--- src/rtl/uart_tx_8n1_if.sv ---
// rtl/uart_tx_8n1_if.sv - request/status bundle between a byte source and the 8N1 transmitter
//
// Signals:
//   tx_dv      requester -> tx  transmit request, sampled only while idle
//   tx_byte    requester -> tx  byte to send, captured on the accepting edge
//   tx_active  tx -> requester  high while a frame (start..stop bit) is on the line
//   tx_serial  tx -> pin        serial line, idles high
//   tx_done    tx -> requester  one-cycle pulse when a frame completes
interface uart_tx_8n1_if;
    logic       tx_dv;
    logic [7:0] tx_byte;
    logic       tx_active;
    logic       tx_serial;
    logic       tx_done;

    modport master (
        output tx_dv,
        output tx_byte,
        input  tx_active,
        input  tx_serial,
        input  tx_done
    );

    modport slave (
        input  tx_dv,
        input  tx_byte,
        output tx_active,
        output tx_serial,
        output tx_done
    );
endinterface

--- src/rtl/uart_tx_8n1.sv ---
// rtl/uart_tx_8n1.sv - transmit-only 8N1 UART serializer with fixed clock divide
//
// Ports:
//   clk  system clock, all logic on its rising edge
//   rst  asynchronous active-high reset; line returns high immediately
//   tx   uart_tx_8n1_if.slave: tx_dv/tx_byte request in, tx_active/tx_serial/tx_done out
// Parameters:
//   CLKS_PER_BIT  system clocks per serial bit, 2..65535
module uart_tx_8n1 #(
    parameter int CLKS_PER_BIT = 868
) (
    input  logic          clk,
    input  logic          rst,
    uart_tx_8n1_if.slave  tx
);

    localparam int CNT_W = (CLKS_PER_BIT > 2) ? $clog2(CLKS_PER_BIT) : 1;
    localparam logic [CNT_W-1:0] CNT_LAST = CNT_W'(CLKS_PER_BIT - 1);

    typedef enum logic [2:0] {
        IDLE    = 3'd0,
        START   = 3'd1,
        DATA    = 3'd2,
        STOP    = 3'd3,
        CLEANUP = 3'd4
    } state_t;

    state_t           state, state_nxt;
    logic [CNT_W-1:0] cnt, cnt_nxt;
    logic [2:0]       idx, idx_nxt;
    logic [7:0]       data, data_nxt;
    logic             serial_q, active_q, done_q;
    logic             serial_nxt, active_nxt, done_nxt;
    logic             bit_end;

    assign bit_end = (cnt == CNT_LAST);

    // State register; outputs are registered from the next-state decode so
    // every output is a flop and lines up with the state it belongs to.
    always_ff @(posedge clk or posedge rst) begin
        if (rst) begin
            state    <= IDLE;
            cnt      <= '0;
            idx      <= '0;
            data     <= '0;
            serial_q <= 1'b1;
            active_q <= 1'b0;
            done_q   <= 1'b0;
        end else begin
            state    <= state_nxt;
            cnt      <= cnt_nxt;
            idx      <= idx_nxt;
            data     <= data_nxt;
            serial_q <= serial_nxt;
            active_q <= active_nxt;
            done_q   <= done_nxt;
        end
    end

    // Next-state decode. CLEANUP is the final cycle of a frame; a request on
    // its closing edge is taken as an idle acceptance so a held request gives
    // a frame period of 10*CLKS_PER_BIT+1 cycles.
    always_comb begin
        state_nxt = state;
        cnt_nxt   = cnt;
        idx_nxt   = idx;
        data_nxt  = data;
        case (state)
            IDLE, CLEANUP: begin
                state_nxt = IDLE;
                if (tx.tx_dv) begin
                    data_nxt  = tx.tx_byte;
                    cnt_nxt   = '0;
                    idx_nxt   = '0;
                    state_nxt = START;
                end
            end
            START: begin
                if (bit_end) begin
                    cnt_nxt   = '0;
                    idx_nxt   = '0;
                    state_nxt = DATA;
                end else begin
                    cnt_nxt = cnt + CNT_W'(1);
                end
            end
            DATA: begin
                if (bit_end) begin
                    cnt_nxt = '0;
                    if (idx == 3'd7) begin
                        state_nxt = STOP;
                    end else begin
                        idx_nxt = idx + 3'd1;
                    end
                end else begin
                    cnt_nxt = cnt + CNT_W'(1);
                end
            end
            STOP: begin
                if (bit_end) begin
                    cnt_nxt   = '0;
                    state_nxt = CLEANUP;
                end else begin
                    cnt_nxt = cnt + CNT_W'(1);
                end
            end
            default: begin
                state_nxt = IDLE;
                cnt_nxt   = '0;
                idx_nxt   = '0;
            end
        endcase
    end

    // Output decode from the state being entered.
    always_comb begin
        serial_nxt = 1'b1;
        active_nxt = 1'b0;
        done_nxt   = 1'b0;
        case (state_nxt)
            START: begin
                serial_nxt = 1'b0;
                active_nxt = 1'b1;
            end
            DATA: begin
                serial_nxt = data_nxt[idx_nxt];
                active_nxt = 1'b1;
            end
            STOP: begin
                active_nxt = 1'b1;
            end
            CLEANUP: begin
                done_nxt = 1'b1;
            end
            default: begin
                serial_nxt = 1'b1;
            end
        endcase
    end

    assign tx.tx_serial = serial_q;
    assign tx.tx_active = active_q;
    assign tx.tx_done   = done_q;

endmodule

--- src/flat_wrapper.sv ---
// flat-port wrapper written by rule: the top's interface ports become plain ports
module uart_tx_8n1_flat 
#(
    parameter int CLKS_PER_BIT = 868
)
  (clk, rst, tx_tx_dv, tx_tx_byte, tx_tx_active, tx_tx_serial, tx_tx_done);
  uart_tx_8n1_if tx_i ();
  input  logic clk;
  input  logic rst;
  input wire logic [$bits(tx_i.tx_dv)-1:0] tx_tx_dv;
  input wire logic [$bits(tx_i.tx_byte)-1:0] tx_tx_byte;
  output wire logic [$bits(tx_i.tx_active)-1:0] tx_tx_active;
  output wire logic [$bits(tx_i.tx_serial)-1:0] tx_tx_serial;
  output wire logic [$bits(tx_i.tx_done)-1:0] tx_tx_done;
  assign tx_i.tx_dv = tx_tx_dv;
  assign tx_i.tx_byte = tx_tx_byte;
  assign tx_tx_active = tx_i.tx_active;
  assign tx_tx_serial = tx_i.tx_serial;
  assign tx_tx_done = tx_i.tx_done;
  uart_tx_8n1 #(.CLKS_PER_BIT(CLKS_PER_BIT)) u_core (.clk(clk), .rst(rst), .tx(tx_i));
endmodule
--- config.mk ---
export PLATFORM = asap7
export DESIGN_NAME = uart_tx_8n1_flat
export DESIGN_NICKNAME = d
export VERILOG_FILES = /design/src/rtl/uart_tx_8n1_if.sv /design/src/rtl/uart_tx_8n1.sv /design/src/flat_wrapper.sv
export SDC_FILE = /design/constraint.sdc
export NUM_CORES = 1
export LEC_CHECK = 0
export CAP_MARGIN = 20
export CELL_PAD_IN_SITES_DETAIL_PLACEMENT = 0
export CELL_PAD_IN_SITES_GLOBAL_PLACEMENT = 1
export CORE_MARGIN = 1.2
export CORE_UTILIZATION = 40
export CORNER = TC
export DETAILED_ROUTE_END_ITERATION = 10
export DONT_BUFFER_PORTS = 1
export PLACE_DENSITY_LB_ADDON = 0.1
export SETUP_SLACK_MARGIN = 40.0
export SLEW_MARGIN = 25
export SYNTH_ARGS = -nofsm -noshare
export SYNTH_HDL_FRONTEND = slang
export SYNTH_SLANG_ARGS = --single-unit
--- constraint.sdc ---
# times in ps, capacitances in fF
create_clock -name clk -period 380 [get_ports clk]
set_clock_uncertainty 5 [all_clocks]
set_input_delay 38 -clock clk [delete_from_list [all_inputs] [get_ports clk]]
set_output_delay 38 -clock clk [all_outputs]
set_load 2 [all_outputs]
--- asap7_excerpts/config.mk ---
# From asap7/config.mk (excerpt)
# A value set with ?= is a default, which the design's own settings replace.
export DONT_USE_CELLS          = *x1p*_ASAP7* *xp*_ASAP7*
export DONT_USE_CELLS          += SDF* ICG*
export MIN_ROUTING_LAYER       ?= M2
export MIN_CLK_ROUTING_LAYER   ?= M4
export MAX_ROUTING_LAYER       ?= M7
--- asap7_excerpts/tech.lef ---
# From asap7/lef/asap7_tech_1x_201209.lef (excerpt)
LAYER M2
  TYPE ROUTING ;
  DIRECTION HORIZONTAL ;
  WIDTH 0.018 ;
  PITCH 0.045 0.036 ;
END M2
LAYER M3
  TYPE ROUTING ;
  DIRECTION VERTICAL ;
  PITCH 0.036 ;
  WIDTH 0.018 ;
END M3
LAYER M4
  TYPE ROUTING ;
  DIRECTION HORIZONTAL ;
  PITCH 0.048 ;
  WIDTH 0.024 ;
END M4
LAYER M5
  TYPE ROUTING ;
  DIRECTION VERTICAL ;
  PITCH 0.048 ;
  WIDTH 0.024 ;
END M5
LAYER M6
  TYPE ROUTING ;
  DIRECTION HORIZONTAL ;
  PITCH 0.064 ;
  WIDTH 0.032 ;
END M6
LAYER M7
  TYPE ROUTING ;
  DIRECTION VERTICAL ;
  PITCH 0.064 ;
  WIDTH 0.032 ;
  TYPE ROUTING ;
  DIRECTION VERTICAL ;
END M7
# From asap7/lef/asap7sc7p5t_28_R_1x_220121a.lef (excerpt)
SITE asap7sc7p5t
  CLASS CORE ;
  SIZE 0.054 BY 0.270 ;
END asap7sc7p5t
--- asap7_excerpts/setRC.tcl ---
# From asap7/setRC.tcl (excerpt)
# kohm/um and fF/um, for estimates until the routed wires are extracted.
set_layer_rc -layer M2 -resistance 4.62311E-02 -capacitance 1.84542E-01
set_layer_rc -layer M3 -resistance 3.63251E-02 -capacitance 1.53955E-01
set_layer_rc -layer M4 -resistance 2.03083E-02 -capacitance 1.89434E-01
set_layer_rc -layer M5 -resistance 1.93005E-02 -capacitance 1.71593E-01
set_layer_rc -layer M6 -resistance 1.18619E-02 -capacitance 1.76146E-01
set_layer_rc -layer M7 -resistance 1.25311E-02 -capacitance 1.47030E-01
set_wire_rc -signal -resistance 3.23151E-02 -capacitance 1.73323E-01
set_wire_rc -clock -resistance 5.13971E-02 -capacitance 1.44549E-01
--- asap7_excerpts/cells.lib ---
/* An excerpt, not the whole library; the values are those that the flow read. Cells: for some kinds
   of gate, the type with the most total area after synthesis (run 1). It also covers part of the
   worst setup path after synthesis (run 1). Delay tables are given for some arcs of that path, cut
   to the rows and columns near its slews and loads. Of an arc's conditions, only those that set its
   delay on the path are kept. Units and nominal conditions, the same in each file, are given once.
   Everything else is left out. */
/* asap7/lib/NLDM/asap7sc7p5t_AO_RVT_TT_nldm_211120.lib.gz */
library (asap7sc7p5t_AO_RVT_TT_nldm_211120) {
  delay_model : table_lookup;
  capacitive_load_unit (1,ff);
  leakage_power_unit : "1pW";
  time_unit : "1ps";
  voltage_unit : "1V";
  input_threshold_pct_fall : 50;
  input_threshold_pct_rise : 50;
  nom_temperature : 25;
  nom_voltage : 0.7;
  output_threshold_pct_fall : 50;
  output_threshold_pct_rise : 50;
  slew_lower_threshold_pct_fall : 10;
  slew_lower_threshold_pct_rise : 10;
  slew_upper_threshold_pct_fall : 90;
  slew_upper_threshold_pct_rise : 90;
  operating_conditions (PVT_0P7V_25C) {
    process : 1;
    temperature : 25;
    voltage : 0.7;
  }
  cell (AO21x1_ASAP7_75t_R) {
    area : 0.08748;
    leakage_power () {
      value : 121.333;
    }
    pin (Y) {
      direction : output;
      function : "(A1 * A2) + (B)";
    }
    pin (A1) {
      direction : input;
      capacitance : 0.556025;
      rise_capacitance : 0.556025;
      fall_capacitance : 0.547479;
    }
    pin (A2) {
      direction : input;
      capacitance : 0.57002;
      rise_capacitance : 0.57002;
      fall_capacitance : 0.56961;
    }
    pin (B) {
      direction : input;
      capacitance : 0.570737;
      rise_capacitance : 0.56451;
      fall_capacitance : 0.570737;
    }
  }
}
/* asap7/lib/NLDM/asap7sc7p5t_SEQ_RVT_TT_nldm_220123.lib */
library (asap7sc7p5t_SEQ_RVT_TT_nldm_220123) {
  lu_table_template (delay_template_7x7) {
    variable_1 : input_net_transition;
    variable_2 : total_output_net_capacitance;
  }
  cell (DFFASRHQNx1_ASAP7_75t_R) {
    area : 0.37908;
    leakage_power () {
      value : 288.555;
    }
    pin (QN) {
      direction : output;
      function : "IQN";
      timing () {
        related_pin : "CLK";
        timing_sense : non_unate;
        timing_type : rising_edge;
        cell_fall (delay_template_7x7) {
          index_1 ("5, 10");
          index_2 ("1.44, 2.88, 5.76");
          values ( \
            "58.133, 67.2161, 80.6453", \
            "59.8579, 68.9454, 82.3745" \
          );
        }
      }
    }
    pin (CLK) {
      direction : input;
      capacitance : 0.462899;
      rise_capacitance : 0.462899;
      fall_capacitance : 0.461096;
    }
    pin (D) {
      direction : input;
      capacitance : 0.561679;
      rise_capacitance : 0.561679;
      fall_capacitance : 0.558755;
    }
    pin (RESETN) {
      direction : input;
      capacitance : 0.73979;
      rise_capacitance : 0.73979;
      fall_capacitance : 0.737324;
    }
    pin (SETN) {
      direction : input;
      capacitance : 1.07945;
      rise_capacitance : 1.07724;
      fall_capacitance : 1.07945;
    }
    ff (IQN,IQNN) {
      clear : "!SETN";
      clocked_on : "CLK";
      next_state : "!D";
      preset : "!RESETN";
    }
  }
}
/* asap7/lib/NLDM/asap7sc7p5t_SIMPLE_RVT_TT_nldm_211120.lib.gz */
library (asap7sc7p5t_SIMPLE_RVT_TT_nldm_211120) {
  lu_table_template (delay_template_7x7_x1) {
    variable_1 : input_net_transition;
    variable_2 : total_output_net_capacitance;
  }
  cell (AND3x1_ASAP7_75t_R) {
    area : 0.08748;
    leakage_power () {
      value : 100.76;
    }
    pin (Y) {
      direction : output;
      function : "(A * B * C)";
    }
    pin (A) {
      direction : input;
      capacitance : 0.589755;
      rise_capacitance : 0.589102;
      fall_capacitance : 0.589755;
    }
    pin (B) {
      direction : input;
      capacitance : 0.553015;
      rise_capacitance : 0.553015;
      fall_capacitance : 0.541101;
    }
    pin (C) {
      direction : input;
      capacitance : 0.55229;
      rise_capacitance : 0.55229;
      fall_capacitance : 0.539277;
    }
  }
  cell (NAND2x1_ASAP7_75t_R) {
    area : 0.08748;
    pin (Y) {
      direction : output;
      function : "(!A) + (!B)";
      timing () {
        related_pin : "A";
        timing_sense : negative_unate;
        timing_type : combinational;
        cell_rise (delay_template_7x7_x1) {
          index_1 ("40, 80, 160");
          index_2 ("2.88, 5.76");
          values ( \
            "32.1452, 43.7216", \
            "43.9521, 58.3469", \
            "60.5689, 80.4883" \
          );
        }
      }
    }
    pin (A) {
      direction : input;
      capacitance : 0.990183;
      rise_capacitance : 0.990183;
      fall_capacitance : 0.953971;
    }
    pin (B) {
      direction : input;
      capacitance : 0.990331;
      rise_capacitance : 0.988843;
      fall_capacitance : 0.990331;
    }
  }
  cell (NOR2x1_ASAP7_75t_R) {
    area : 0.08748;
    leakage_power () {
      value : 82.0628;
    }
    pin (Y) {
      direction : output;
      function : "(!A * !B)";
      timing () {
        related_pin : "B";
        timing_sense : negative_unate;
        timing_type : combinational;
        cell_fall (delay_template_7x7_x1) {
          index_1 ("20, 40, 80");
          index_2 ("2.88, 5.76");
          values ( \
            "19.867, 29.299", \
            "26.2043, 36.3938", \
            "35.1044, 48.7026" \
          );
        }
      }
    }
    pin (A) {
      direction : input;
      capacitance : 1.00136;
      rise_capacitance : 0.963743;
      fall_capacitance : 1.00136;
    }
    pin (B) {
      direction : input;
      capacitance : 1.01718;
      rise_capacitance : 1.01718;
      fall_capacitance : 1.01471;
    }
  }
  cell (XOR2x2_ASAP7_75t_R) {
    area : 0.16038;
    pin (Y) {
      direction : output;
      function : "(A * !B) + (!A * B)";
      timing () {
        related_pin : "B";
        timing_sense : negative_unate;
        timing_type : combinational;
        when : "A";
        cell_rise (delay_template_7x7_x1) {
          index_1 ("10, 20");
          index_2 ("1.44, 2.88, 5.76");
          values ( \
            "34.2749, 38.0655, 44.5554", \
            "37.7394, 41.5295, 48.0387" \
          );
        }
      }
    }
    pin (A) {
      direction : input;
      capacitance : 0.920837;
      rise_capacitance : 0.839147;
      fall_capacitance : 0.920837;
    }
    pin (B) {
      direction : input;
      capacitance : 0.972031;
      rise_capacitance : 0.972031;
      fall_capacitance : 0.964337;
    }
  }
}
; Use of the excerpt's cells after synthesis (run 1)
[synth_cells_by_type]
columns = cell_type, count, area_um2
row1 = DFFASRHQNx1, 26, 9.856
row2 = AO21x1, 18, 1.575
row3 = NOR2x1, 12, 1.050
row4 = AND3x1, 9, 0.787
row5 = NAND2x1, 8, 0.700
row6 = XOR2x2, 2, 0.321
row7 = types not in the excerpt (26), 65, 6.153
row8 = all cells, 140, 20.441

; Slew, load and delay along the worst setup path after synthesis (run 1)
; No wires, ideal clock.
[synth_path_start]
kind = register to register
launch_clk_at_ps = 0.0
[synth_arcs]
columns = cell_type, pins, edge_in_out, in_slew_ps, load_fF, arc_delay_ps, out_arrival_ps
row1 = DFFASRHQNx1, CLK to QN, rise to fall, 0.0, 4.74, 74.2, 74.2
row2 = NAND2x1, A to Y, fall to rise, 50.0, 3.10, 36.0, 110.2
row3 = NOR2x1, B to Y, rise to fall, 41.8, 3.64, 29.3, 139.5
row4 = OR3x1, B to Y, fall to fall, 33.3, 2.06, 40.1, 179.7
row5 = OR3x1, C to Y, fall to fall, 21.2, 2.08, 37.6, 217.3
row6 = OR3x1, C to Y, fall to fall, 21.4, 1.51, 35.3, 252.6
row7 = XOR2x2, B to Y, fall to rise, 17.7, 0.53, 34.6, 287.1
row8 = AND2x2, B to Y, rise to rise, 9.0, 0.56, 18.5, 305.6
[synth_path_end]
arrival_ps = 305.6
required_time_ps = 356.2
path_slack_ps = 50.6

==> results of run 1 <==
cell families (layout without fill, tap and decap cells):
kind of cell | count (synthesis) | count (layout)
xor gates and xnor gates | 4 | 4
DFF | 26 | 26
buffers and inverters | 18 | 45
other | 1 | 26
AOI/OAI and AO/OA | 35 | 35
and+or+nand+nor | 56 | 56
metrics by stage:
step	area, um^2	utilization, %	instances	hold slack [ps]	power [uW]
2_1_floorplan	21.53	-	165	42.40	267.5
3_3_place_gp	23.09	48.37	216	43.68	279.9
3_5_place_dp	23.09	48.37	216	43.89	282.0
4_1_cts	24.70	51.73	238	6.613	327.9
5_1_grt	25.25	52.89	242	7.112	346.3
6_report	25.25	52.89	242	4.084	331.5
state kept, by name, indices dropped and copies added (netlist names):
signal               flops
u_core.cnt              10
u_core.tx.tx_active      1
u_core.tx.tx_done        1
u_core.data              8
u_core.tx.tx_serial      1
u_core.state             2
u_core.idx               3
power groups by stage:
| stage | Sequential, uW | Combinational, uW | Clock, uW |
|---|---|---|---|
| 2_1_floorplan | 150 | 118 | 0 |
| 3_3_place_gp | 153 | 126 | 0 |
| 3_5_place_dp | 154 | 128 | 0 |
| 4_1_cts | 151 | 141 | 36.0 |
| 5_1_grt | 152 | 155 | 38.9 |
| 6_report | 150 | 147 | 34.9 |
routing by layer:
layer  up-vias  global-route usage [%]  wire length (um)
M6           0                       0                 0
M1         557                       -                 -
M2         839                   11.74               138
M7           -                       0                 0
M5           0                   2.517                19
M4          15                   1.370                23
M3          65                   11.66               203
cell type report:
type | count | area, um^2 | area share (%)
clock buffer | 3 | 0.2187 | 0.8660
clock inverter | 1 | 0.07290 | 0.2887
inverter | 16 | 0.7144 | 2.829
multi-input combinational | 95 | 9.871 | 39.09
sequential | 26 | 9.856 | 39.03
tap | 50 | 1.458 | 5.774
tie | 26 | 1.137 | 4.503
timing repair buffer | 25 | 1.925 | 7.621
placed cells by master, fill, tap and decap left out:
| cell type | netlist | final |
|---|---|---|
| DFFASRHQNx1 | 26 | 26 |
| TIEHIx1 | 1 | 26 |
| BUFx2 | 1 | 21 |
| AO21x1 | 18 | 18 |
| INVx1 | 15 | 15 |
| NOR2x1 | 12 | 11 |
| AND3x1 | 9 | 8 |
| OR3x1 | 8 | 7 |
| BUFx3 | 1 | 7 |
| NAND2x1 | 8 | 6 |
| OR2x2 | 5 | 5 |
| AND2x2 | 4 | 4 |
| OA21x2 | 4 | 4 |
| NAND2x2 | 1 | 3 |
| NOR2x2 | 2 | 3 |
| AND4x2 | 2 | 2 |
| OR4x1 | 2 | 2 |
| XOR2x2 | 2 | 2 |
| XNOR2x2 | 2 | 2 |
| AO32x1 | 2 | 2 |
| AND3x2 | 1 | 2 |
| OR3x2 | 1 | 2 |
| OA22x2 | 2 | 2 |
| AOI22x1 | 2 | 2 |
| AOI21x1 | 2 | 2 |
| INVx2 | 1 | 1 |
| OAI21x1 | 1 | 1 |
| AND5x1 | 1 | 1 |
| OA211x2 | 1 | 1 |
| AO221x1 | 1 | 1 |
| AO221x2 | 1 | 1 |
| AO31x2 | 1 | 1 |
| INVx3 | 0 | 1 |
synth_stat cells (all sizes together):
cell type	number
DFFASRHQN	26
AO21	18
INV	16
NOR2	14
AND3	10
NAND2	9
OR3	9
OR2	5
AND2	4
OA21	4
AND4	2
AO221	2
AO32	2
AOI21	2
AOI22	2
BUF	2
OA22	2
OR4	2
XNOR2	2
XOR2	2
AND5	1
AO31	1
OA211	1
OAI21	1
TIEHI	1
worst paths after layout:
kind / slack [ps] / end / from / cells after the start
min reg2reg: 65 / u_core.state[0] / u_core.idx[2] / 1
max reg2reg: 50 / u_core.tx.tx_serial / u_core.cnt[1] / 8
min in group clk: 10 / u_core.data[0] / tx_tx_byte[0] / 3
max in group asynchronous: 279 / u_core.idx[2] / rst / 3
min: 4 / u_core.cnt[8] / rst / 2
max: 50 / u_core.tx.tx_serial / u_core.cnt[1] / 8
repair_timing:
item                                    CTS  global route
gates resized for setup                   0             5
hold endpoints to repair                 23             0
hold buffers                             18             0
endpoints found under the setup margin    0             2
setup buffers                             0             4
==> run summary, run 1 <==
Post-route DRC violation count - 0
RSZ-0062 raised after global routing - false
Seq cells post-synth - 26
Internal - 214.3 uW
Antenna diode instance count - 0
Area share of the largest cell type after synthesis - 48.22%
PortBufs - 0
Average size of a mapped cell - 0.1460 um^2
Combinational share of power - 44.2%
Crit path cell chain - NOR2x2 > AND4x2 > AOI21x1 > OR3x2 > NAND2x2 > OA21x2 > AO221x2 > AO31x2
All-Layer GR Usage - 5.610%
Drt total wl - 383 um
Post-DP HPWL - 286.9 um
P_sw - 117.1 uW
Flop pwr share - 45.2%
Largest net degree at the start of global routing - 17
Nets - 204
Vias in the first global route - 1409
Worst Path Arrival - 364 ps
GRT Residual Overflow - 0
Clk slew on worst S/H paths - 48 ps
Synth Cell Area - 20.44 um^2
PD cells - 13130 nW/um^2
DIE WIDTH - 9.548 um
Tmin final - 329.7 ps
Worst-Margin Slew - 139.7 ps
Setup WS post-layout - 50.34 ps
Post-synthesis sequential area ratio - 48.22%
Post-synth cell types - 32
Setup TNS - 0 ps
Critical path class - reg -> reg
Iter 0 DRT Violations - 30
Crit path max fanout - 6
Pleak - 0.01851 uW
Fillers - 259
Largest family of logic cells by synthesized area - simple AND/OR/NAND/NOR gates
Core area - 47.75 um^2
Worst endpoint required time - 414 ps
CTS tree - done
Tcrit/Tclk final - 86.75%
Setup WS pre-CTS - 50.82 ps
Synthesis-to-layout area growth - 23.54%
Via count - 1476
Crit-path max cell delay - 85 ps
FMAX - 3033 MHz
Standard-cell row count - 25
Hold Crit Class - in -> async
1st-pass router iterations - 3
Setup crit start kind - flip-flop
Slowest stage cell, crit path - DFFASRHQNx1
VDD IR max - 2.007 mV
Adder-Cell Fraction of Synth Area - 0%
Dominant cell type by area after synthesis - DFFASRHQNx1
Switching share of power - 35.34%
Synth warn - 1
Ports - 14
Compound-Gate Fraction of Synth Area - 18.62%
Worst skew pair latency - 53 ps
Root Buffer - BUFx2
Finish-stage setup viols - 0
Relative slew slack - 56.35%
DR WL/cell - 1.583 um
Slew Viols, Final - 0
Critical path buffers and inverters - 0
Die Area - 91.16 um^2
Synth area leaders - DFFASRHQNx1 48%, AO21x1 7.7%, NOR2x1 5.1%
Mapped Cells - 140
Final ANT Viol Nets - 0
H-tree levels - 1
Final Hold Fails - 0
Via/cell ratio - 6.099
Share of post-route cells with drive strength above 1 - 33.33%
Clk pwr share - 10.5%
Max cap viols - 0
Clock Sink Count - 26
Outcome - finished clean
DIE HEIGHT - 9.548 um
Post-synthesis xor/xnor area fraction - 3.138%
Clk buf depth - 2
GP Congestion - 0.5331
CP delay by family, top - simple AND/OR/NAND/NOR gates
Simple-Gate Fraction of Synth Area - 25.53%
First-pass GRT wire length - 637 um
CTS buffer count - 3
Starting Density - 42.81%
Crit. End Element - flip-flop
No activity file was read; power rests on OpenSTA's default activity.
==> run 2: changes to the inputs <==
--- a/config.mk
+++ b/config.mk
@@ -14,6 +14,7 @@
 export DETAILED_ROUTE_END_ITERATION = 10
 export DONT_BUFFER_PORTS = 1
 export PLACE_DENSITY_LB_ADDON = 0.1
+export RECOVER_POWER = 50
 export SETUP_SLACK_MARGIN = 40.0
 export SLEW_MARGIN = 25
 export SYNTH_ARGS = -nofsm -noshare
==> run summary, run 2 (synthesis results as in run 1) <==
Outcome - finished clean (unchanged)
Slew Viols, Final - 0 (unchanged)
Worst endpoint required time - 414 ps (about the same)
Slowest stage cell, crit path - DFFASRHQNx1 (unchanged)
DIE WIDTH - 9.548 um (unchanged)
Setup crit start kind - flip-flop (unchanged)
Worst Path Arrival - 364 ps (about the same)
1st-pass router iterations - 3 (unchanged)
Tcrit/Tclk final - 86.80% (was 86.75%)
Crit path max fanout - 6 (unchanged)
Vias in the first global route - 1409 (unchanged)
H-tree levels - 1 (unchanged)
Crit path cell chain - NOR2x2 > AND4x2 > AOI21x1 > OR3x2 > NAND2x2 > OA21x2 > AO221x2 > AO31x2 (unchanged)
Cell Area, Placed - 23.09 um^2 (unchanged)
Core area - 47.75 um^2 (unchanged)
All-Layer GR Usage - 5.610% (unchanged)
Die Area - 91.16 um^2 (unchanged)
Max cap viols - 0 (unchanged)
Standard-cell row count - 25 (unchanged)
Crit. End Element - flip-flop (unchanged)
Antenna diode instance count - 0 (unchanged)
Post-DP HPWL - 286.9 um (unchanged)
Crit-path max cell delay - 85 ps (about the same)
GRT Residual Overflow - 0 (unchanged)
Largest register FFs - 10 (unchanged)
Root Buffer - BUFx2 (unchanged)
CTS tree - done (unchanged)
Critical path class - reg -> reg (unchanged)
Post-route DRC violation count - 0 (unchanged)
Final Hold Fails - 0 (unchanged)
Largest net degree at the start of global routing - 17 (unchanged)
Largest regs - u_core.cnt (10), u_core.data (8), u_core.idx (3) (unchanged)
Nets - 204 (unchanged)
Reg with most FFs - u_core.cnt (unchanged)
CTS buffer count - 3 (unchanged)
Total power after layout - 331.3 uW (was 331.5 uW)
Setup TNS - 0 ps (unchanged)
M3 wire len - 204 um (was 203 um)
Via count - 1473 (was 1476)
Iter 0 DRT Violations - 30 (unchanged)
Critical path buffers and inverters - 0 (unchanged)
Pleak - 0.01837 uW (was 0.01851 uW)
Drt total wl - 383 um (unchanged)
Wl on M2 - 136 um (was 138 um)
Clk buf depth - 2 (unchanged)
Final ANT Viol Nets - 0 (unchanged)
Ports - 14 (unchanged)
Clock Sink Count - 26 (unchanged)
Worst skew pair latency - 53 ps (about the same)
WL M4 - 23 um (unchanged)
Worst-Margin Slew - 138.8 ps (was 139.7 ps)
PortBufs - 0 (unchanged)
GP Congestion - 0.5331 (unchanged)
Hold Crit Class - in -> async (unchanged)
DR WL/cell - 1.583 um (unchanged)
Share of post-route cells with drive strength above 1 - 32.81% (was 33.33%)
CP delay by family, top - simple AND/OR/NAND/NOR gates (unchanged)
Synthesis-to-layout area growth - 23.18% (was 23.54%)
Clk slew on worst S/H paths - 48 ps (about the same)
FMAX - 3032 MHz (was 3033 MHz)
DIE HEIGHT - 9.548 um (unchanged)
VDD IR max - 2.007 mV (about the same)
Top layer in use - M5 (unchanged)
Commonest non-fill, non-tap cells in the layout - 26 x DFFASRHQNx1, 26 x TIEHIx1, 22 x BUFx2 (was 26 x DFFASRHQNx1, 26 x TIEHIx1, 21 x BUFx2)
Via/cell ratio - 6.087 (was 6.099)
First-pass GRT wire length - 637 um (unchanged)
RSZ-0062 raised after global routing - false (unchanged)
Finish-stage setup viols - 0 (unchanged)
PD cells - 13160 nW/um^2 (was 13130 nW/um^2)
Starting Density - 42.81% (unchanged)
Post-route design area - 25.18 um^2 (was 25.25 um^2)
Tmin final - 329.9 ps (was 329.7 ps)
Relative slew slack - 56.62% (was 56.35%)
-- run 2: power breakdown --
part           total (uW)  switching [uW]  internal, uW
sequential            150            28.3           121
combinational         147            63.2          83.4
clock                35.0            25.6          9.38
-- run 2: repair_timing --
action                                  in CTS  in global routing
hold endpoints to repair                    23                  0
setup buffers                                0                  4
endpoints found under the setup margin       0                  2
hold buffers                                18                  0
gates resized for setup                      0                  5
-- run 2: stage by stage --
step	setup slack (ps)	utilization (%)	hold slack [ps]	std cells
after floorplan	50.57	-	42.40	165
after detailed placement	50.82	48.37	43.89	216
after global routing	38.30	52.73	6.873	242
after global placement	53.34	48.37	43.68	216
after CTS	44.12	51.73	6.613	238
final	50.15	52.73	3.902	242
-- run 2: layer usage --
metal  up-vias  global-route usage, %
M1         557                      -
M2         838                  11.74
M3          63                  11.66
M4          15                  1.370
M5           0                  2.517
M6           0                      0
M7           -                      0
-- run 2: cell type report --
class	instances	area [um^2]
clock inverters	1	0.07290
multi-input cells	95	9.812
tie cells	26	1.137
fillers	260	22.57
inverters	16	0.7144
repair buffers	25	1.910
clock buffers	3	0.2187
flip-flops and latches	26	9.856
well taps	50	1.458
-- run 2: final timing paths --
kind / startpoint / end / slack [ps] / cells past startpoint
max: u_core.cnt[1] / u_core.tx.tx_serial / 50 / 8
min: rst / u_core.cnt[8] / 4 / 2
max reg2reg: u_core.cnt[1] / u_core.tx.tx_serial / 50 / 8
min reg2reg: u_core.idx[2] / u_core.state[0] / 65 / 1
max in group asynchronous: rst / u_core.idx[2] / 272 / 3
min in group clk: tx_tx_byte[0] / u_core.data[0] / 10 / 3
==> run 3: changes to the inputs <==
--- a/config.mk
+++ b/config.mk
@@ -8,8 +8,8 @@
 export CAP_MARGIN = 20
 export CELL_PAD_IN_SITES_DETAIL_PLACEMENT = 0
 export CELL_PAD_IN_SITES_GLOBAL_PLACEMENT = 1
-export CORE_MARGIN = 1.2
-export CORE_UTILIZATION = 40
+export CORE_MARGIN = 3
+export CORE_UTILIZATION = 50
 export CORNER = TC
 export DETAILED_ROUTE_END_ITERATION = 10
 export DONT_BUFFER_PORTS = 1
==> run summary, run 3 (synthesis results as in run 1) <==
Root Buffer - BUFx2 (unchanged)
CTS buffer count - 3 (unchanged)
Reg2reg start - u_core.cnt[0] (was u_core.cnt[1])
Reg with most FFs - u_core.cnt (unchanged)
Setup crit start kind - flip-flop (unchanged)
Post-Route Utilization - 66.74% (was 52.73%)
Post-DP HPWL - 284.7 um (was 286.9 um)
1st-pass router iterations - 2 (was 3)
Internal - 218.1 uW (was 214.2 uW)
Share of post-route cells with drive strength above 1 - 32.12% (was 32.81%)
Crit path max fanout - 6 (unchanged)
Standard-cell row count - 22 (was 25)
Starting Density - 54.47% (was 42.81%)
PD cells - 13360 nW/um^2 (was 13160 nW/um^2)
Core area - 37.53 um^2 (was 47.75 um^2)
Reg2Reg Depth - 8 (unchanged)
Final Hold Fails - 0 (unchanged)
All-Layer GR Usage - 2.992% (was 5.610%)
Clk pwr share - 10.3% (was 10.6%)
Max cap viols - 0 (unchanged)
P_sw - 116.5 uW (was 117.1 uW)
Tmin final - 332.7 ps (was 329.9 ps)
Via/cell ratio - 6.114 (was 6.087)
Iter 0 DRT Violations - 24 (was 30)
Placed cell count - 209 (was 216)
Worst endpoint required time - 413 ps (was 414 ps)
Pleak - 0.01856 uW (was 0.01837 uW)
Via count - 1449 (was 1473)
FMAX - 3006 MHz (was 3032 MHz)
Vias in the first global route - 1322 (was 1409)
Commonest non-fill, non-tap cells in the layout - 26 x DFFASRHQNx1, 26 x TIEHIx1, 20 x BUFx2 (was 26 x DFFASRHQNx1, 26 x TIEHIx1, 22 x BUFx2)
Worst skew pair latency - 52 ps (was 53 ps)
Final hold slack - 12.24 ps (was 3.902 ps)
Worst Path Arrival - 366 ps (was 364 ps)
Crit-path max cell delay - 83 ps (was 85 ps)
Clk slew on worst S/H paths - 47 ps (was 48 ps)
Clk buf depth - 2 (unchanged)
Post-route DRC violation count - 0 (unchanged)
Die Area - 153.6 um^2 (was 91.16 um^2)
Switching share of power - 34.83% (was 35.34%)
Largest register FFs - 10 (unchanged)
Fillers - 207 (was 260)
Largest regs - u_core.cnt (10), u_core.data (8), u_core.idx (3) (unchanged)
Crit path cell chain - NOR2x2 > AND4x2 > AOI21x1 > OR3x1 > NAND2x2 > OA21x2 > AO221x2 > AO31x2 (was NOR2x2 > AND4x2 > AOI21x1 > OR3x2 > NAND2x2 > OA21x2 > AO221x2 > AO31x2)
Antenna diode instance count - 0 (unchanged)
Multi-input gate area in the final layout - 9.739 um^2 (was 9.812 um^2)
First-pass GRT wire length - 614 um (was 637 um)
Critical path class - reg -> reg (unchanged)
H-tree levels - 1 (unchanged)
Worst-Margin Slew - 219.6 ps (was 138.8 ps)
Tcrit/Tclk final - 87.55% (was 86.80%)
Worst reg-to-reg setup slack - 47 ps (was 50 ps)
Outcome - finished clean (unchanged)
DIE WIDTH - 12.39 um (was 9.548 um)
PortBufs - 0 (unchanged)
Setup TNS - 0 ps (unchanged)
Final ANT Viol Nets - 0 (unchanged)
Setup WS post-layout - 47.31 ps (was 50.15 ps)
Setup WS pre-CTS - 45.82 ps (was 50.82 ps)
VDD IR max - 4.158 mV (was 2.007 mV)
Drt total wl - 383 um (unchanged)
Relative slew slack - 31.37% (was 56.62%)
DIE HEIGHT - 12.39 um (was 9.548 um)
Finish-stage setup viols - 0 (unchanged)
Flop pwr share - 44.5% (was 45.2%)
Ports - 14 (unchanged)
Slowest stage cell, crit path - DFFASRHQNx1 (unchanged)
DR WL/cell - 1.616 um (was 1.583 um)
Slew Viols, Final - 0 (unchanged)
Largest net degree at the start of global routing - 27 (was 17)
Hold Crit Class - in -> async (unchanged)
Nets - 205 (was 204)
GRT Residual Overflow - 0 (unchanged)
Reg2reg end - u_core.tx.tx_serial (unchanged)
Final std cells w/o fill - 237 (was 242)
Storage element area - 9.856 um^2 (unchanged)
Synthesis-to-layout area growth - 22.54% (was 23.18%)
Crit. End Element - flip-flop (unchanged)
CTS tree - done (unchanged)
Combinational share of power - 45.1% (was 44.2%)
RSZ-0062 raised after global routing - true (was false)
GP Congestion - 0.5039 (was 0.5331)
Clock Sink Count - 26 (unchanged)
## run 3: cell types whose count changed in the layout (fill, tap and decap cells not counted), sizes merged
cell and delta:
BUF +1
## run 3: what timing repair did
| action | CTS | global route |
|---|---|---|
| gates resized for setup | 0 | 2 |
| endpoints found under the setup margin | 1 | 2 |
| pin swaps | 0 | 1 |
| hold buffers | 17 | 0 |
| endpoints found under the hold margin | 9 | 0 |
| setup buffers | 1 | 6 |
## run 3: layer usage
layer | vias to the layer above | GRT usage (%) | wire, um
M4 | 12 | 1.020 | 25
M7 | - | 0 | 0
M1 | 559 | - | -
M6 | 0 | 0 | 0
M2 | 819 | 6.581 | 152
M3 | 59 | 6.106 | 197
M5 | 0 | 0.7713 | 7
## run 3: critical path, delay by kind of cell, from the launching register on
family,cells,cell delay (ps)
flops,1,83
simple gates,4,136
compound gates,4,93
## run 3: final cells by class
class,instances,share of cell area (%)
multi-input combinational,95,38.88
timing repair buffer,26,8.091
tap,44,5.122
inverter,16,2.852
sequential,26,39.35
clock inverter,1,0.2910
clock buffer,3,0.8731
tie,26,4.540
## run 3: worst max path at each step
stage / startpoint / endpoint / slack [ps]
final: u_core.cnt[0] / u_core.tx.tx_serial / 47
after global routing: u_core.cnt[0] / u_core.tx.tx_serial / 37
after CTS: u_core.cnt[1] / u_core.tx.tx_serial / 41
after detailed placement: u_core.cnt[0] / u_core.tx.tx_serial / 46
after global placement: u_core.cnt[0] / u_core.tx.tx_serial / 50
after floorplan: u_core.state[1] / u_core.cnt[9] / 51
## run 3: power by group through the flow
stage	Clock [uW]	Sequential, uW	Combinational, uW
after floorplan	0	150	118
after global placement	0	153	125
after detailed placement	0	153	127
after CTS	35.6	150	142
after global routing	38.0	151	158
final	34.6	149	151
## run 3: through the flow
| step | cell area, um^2 | power (uW) |
|---|---|---|
| global placement | 22.83 | 278.3 |
| global route | 25.05 | 347.0 |
| CTS | 24.45 | 327.0 |
| floorplan | 21.53 | 267.5 |
| detailed placement | 22.83 | 280.3 |
| finish | 25.05 | 334.6 |
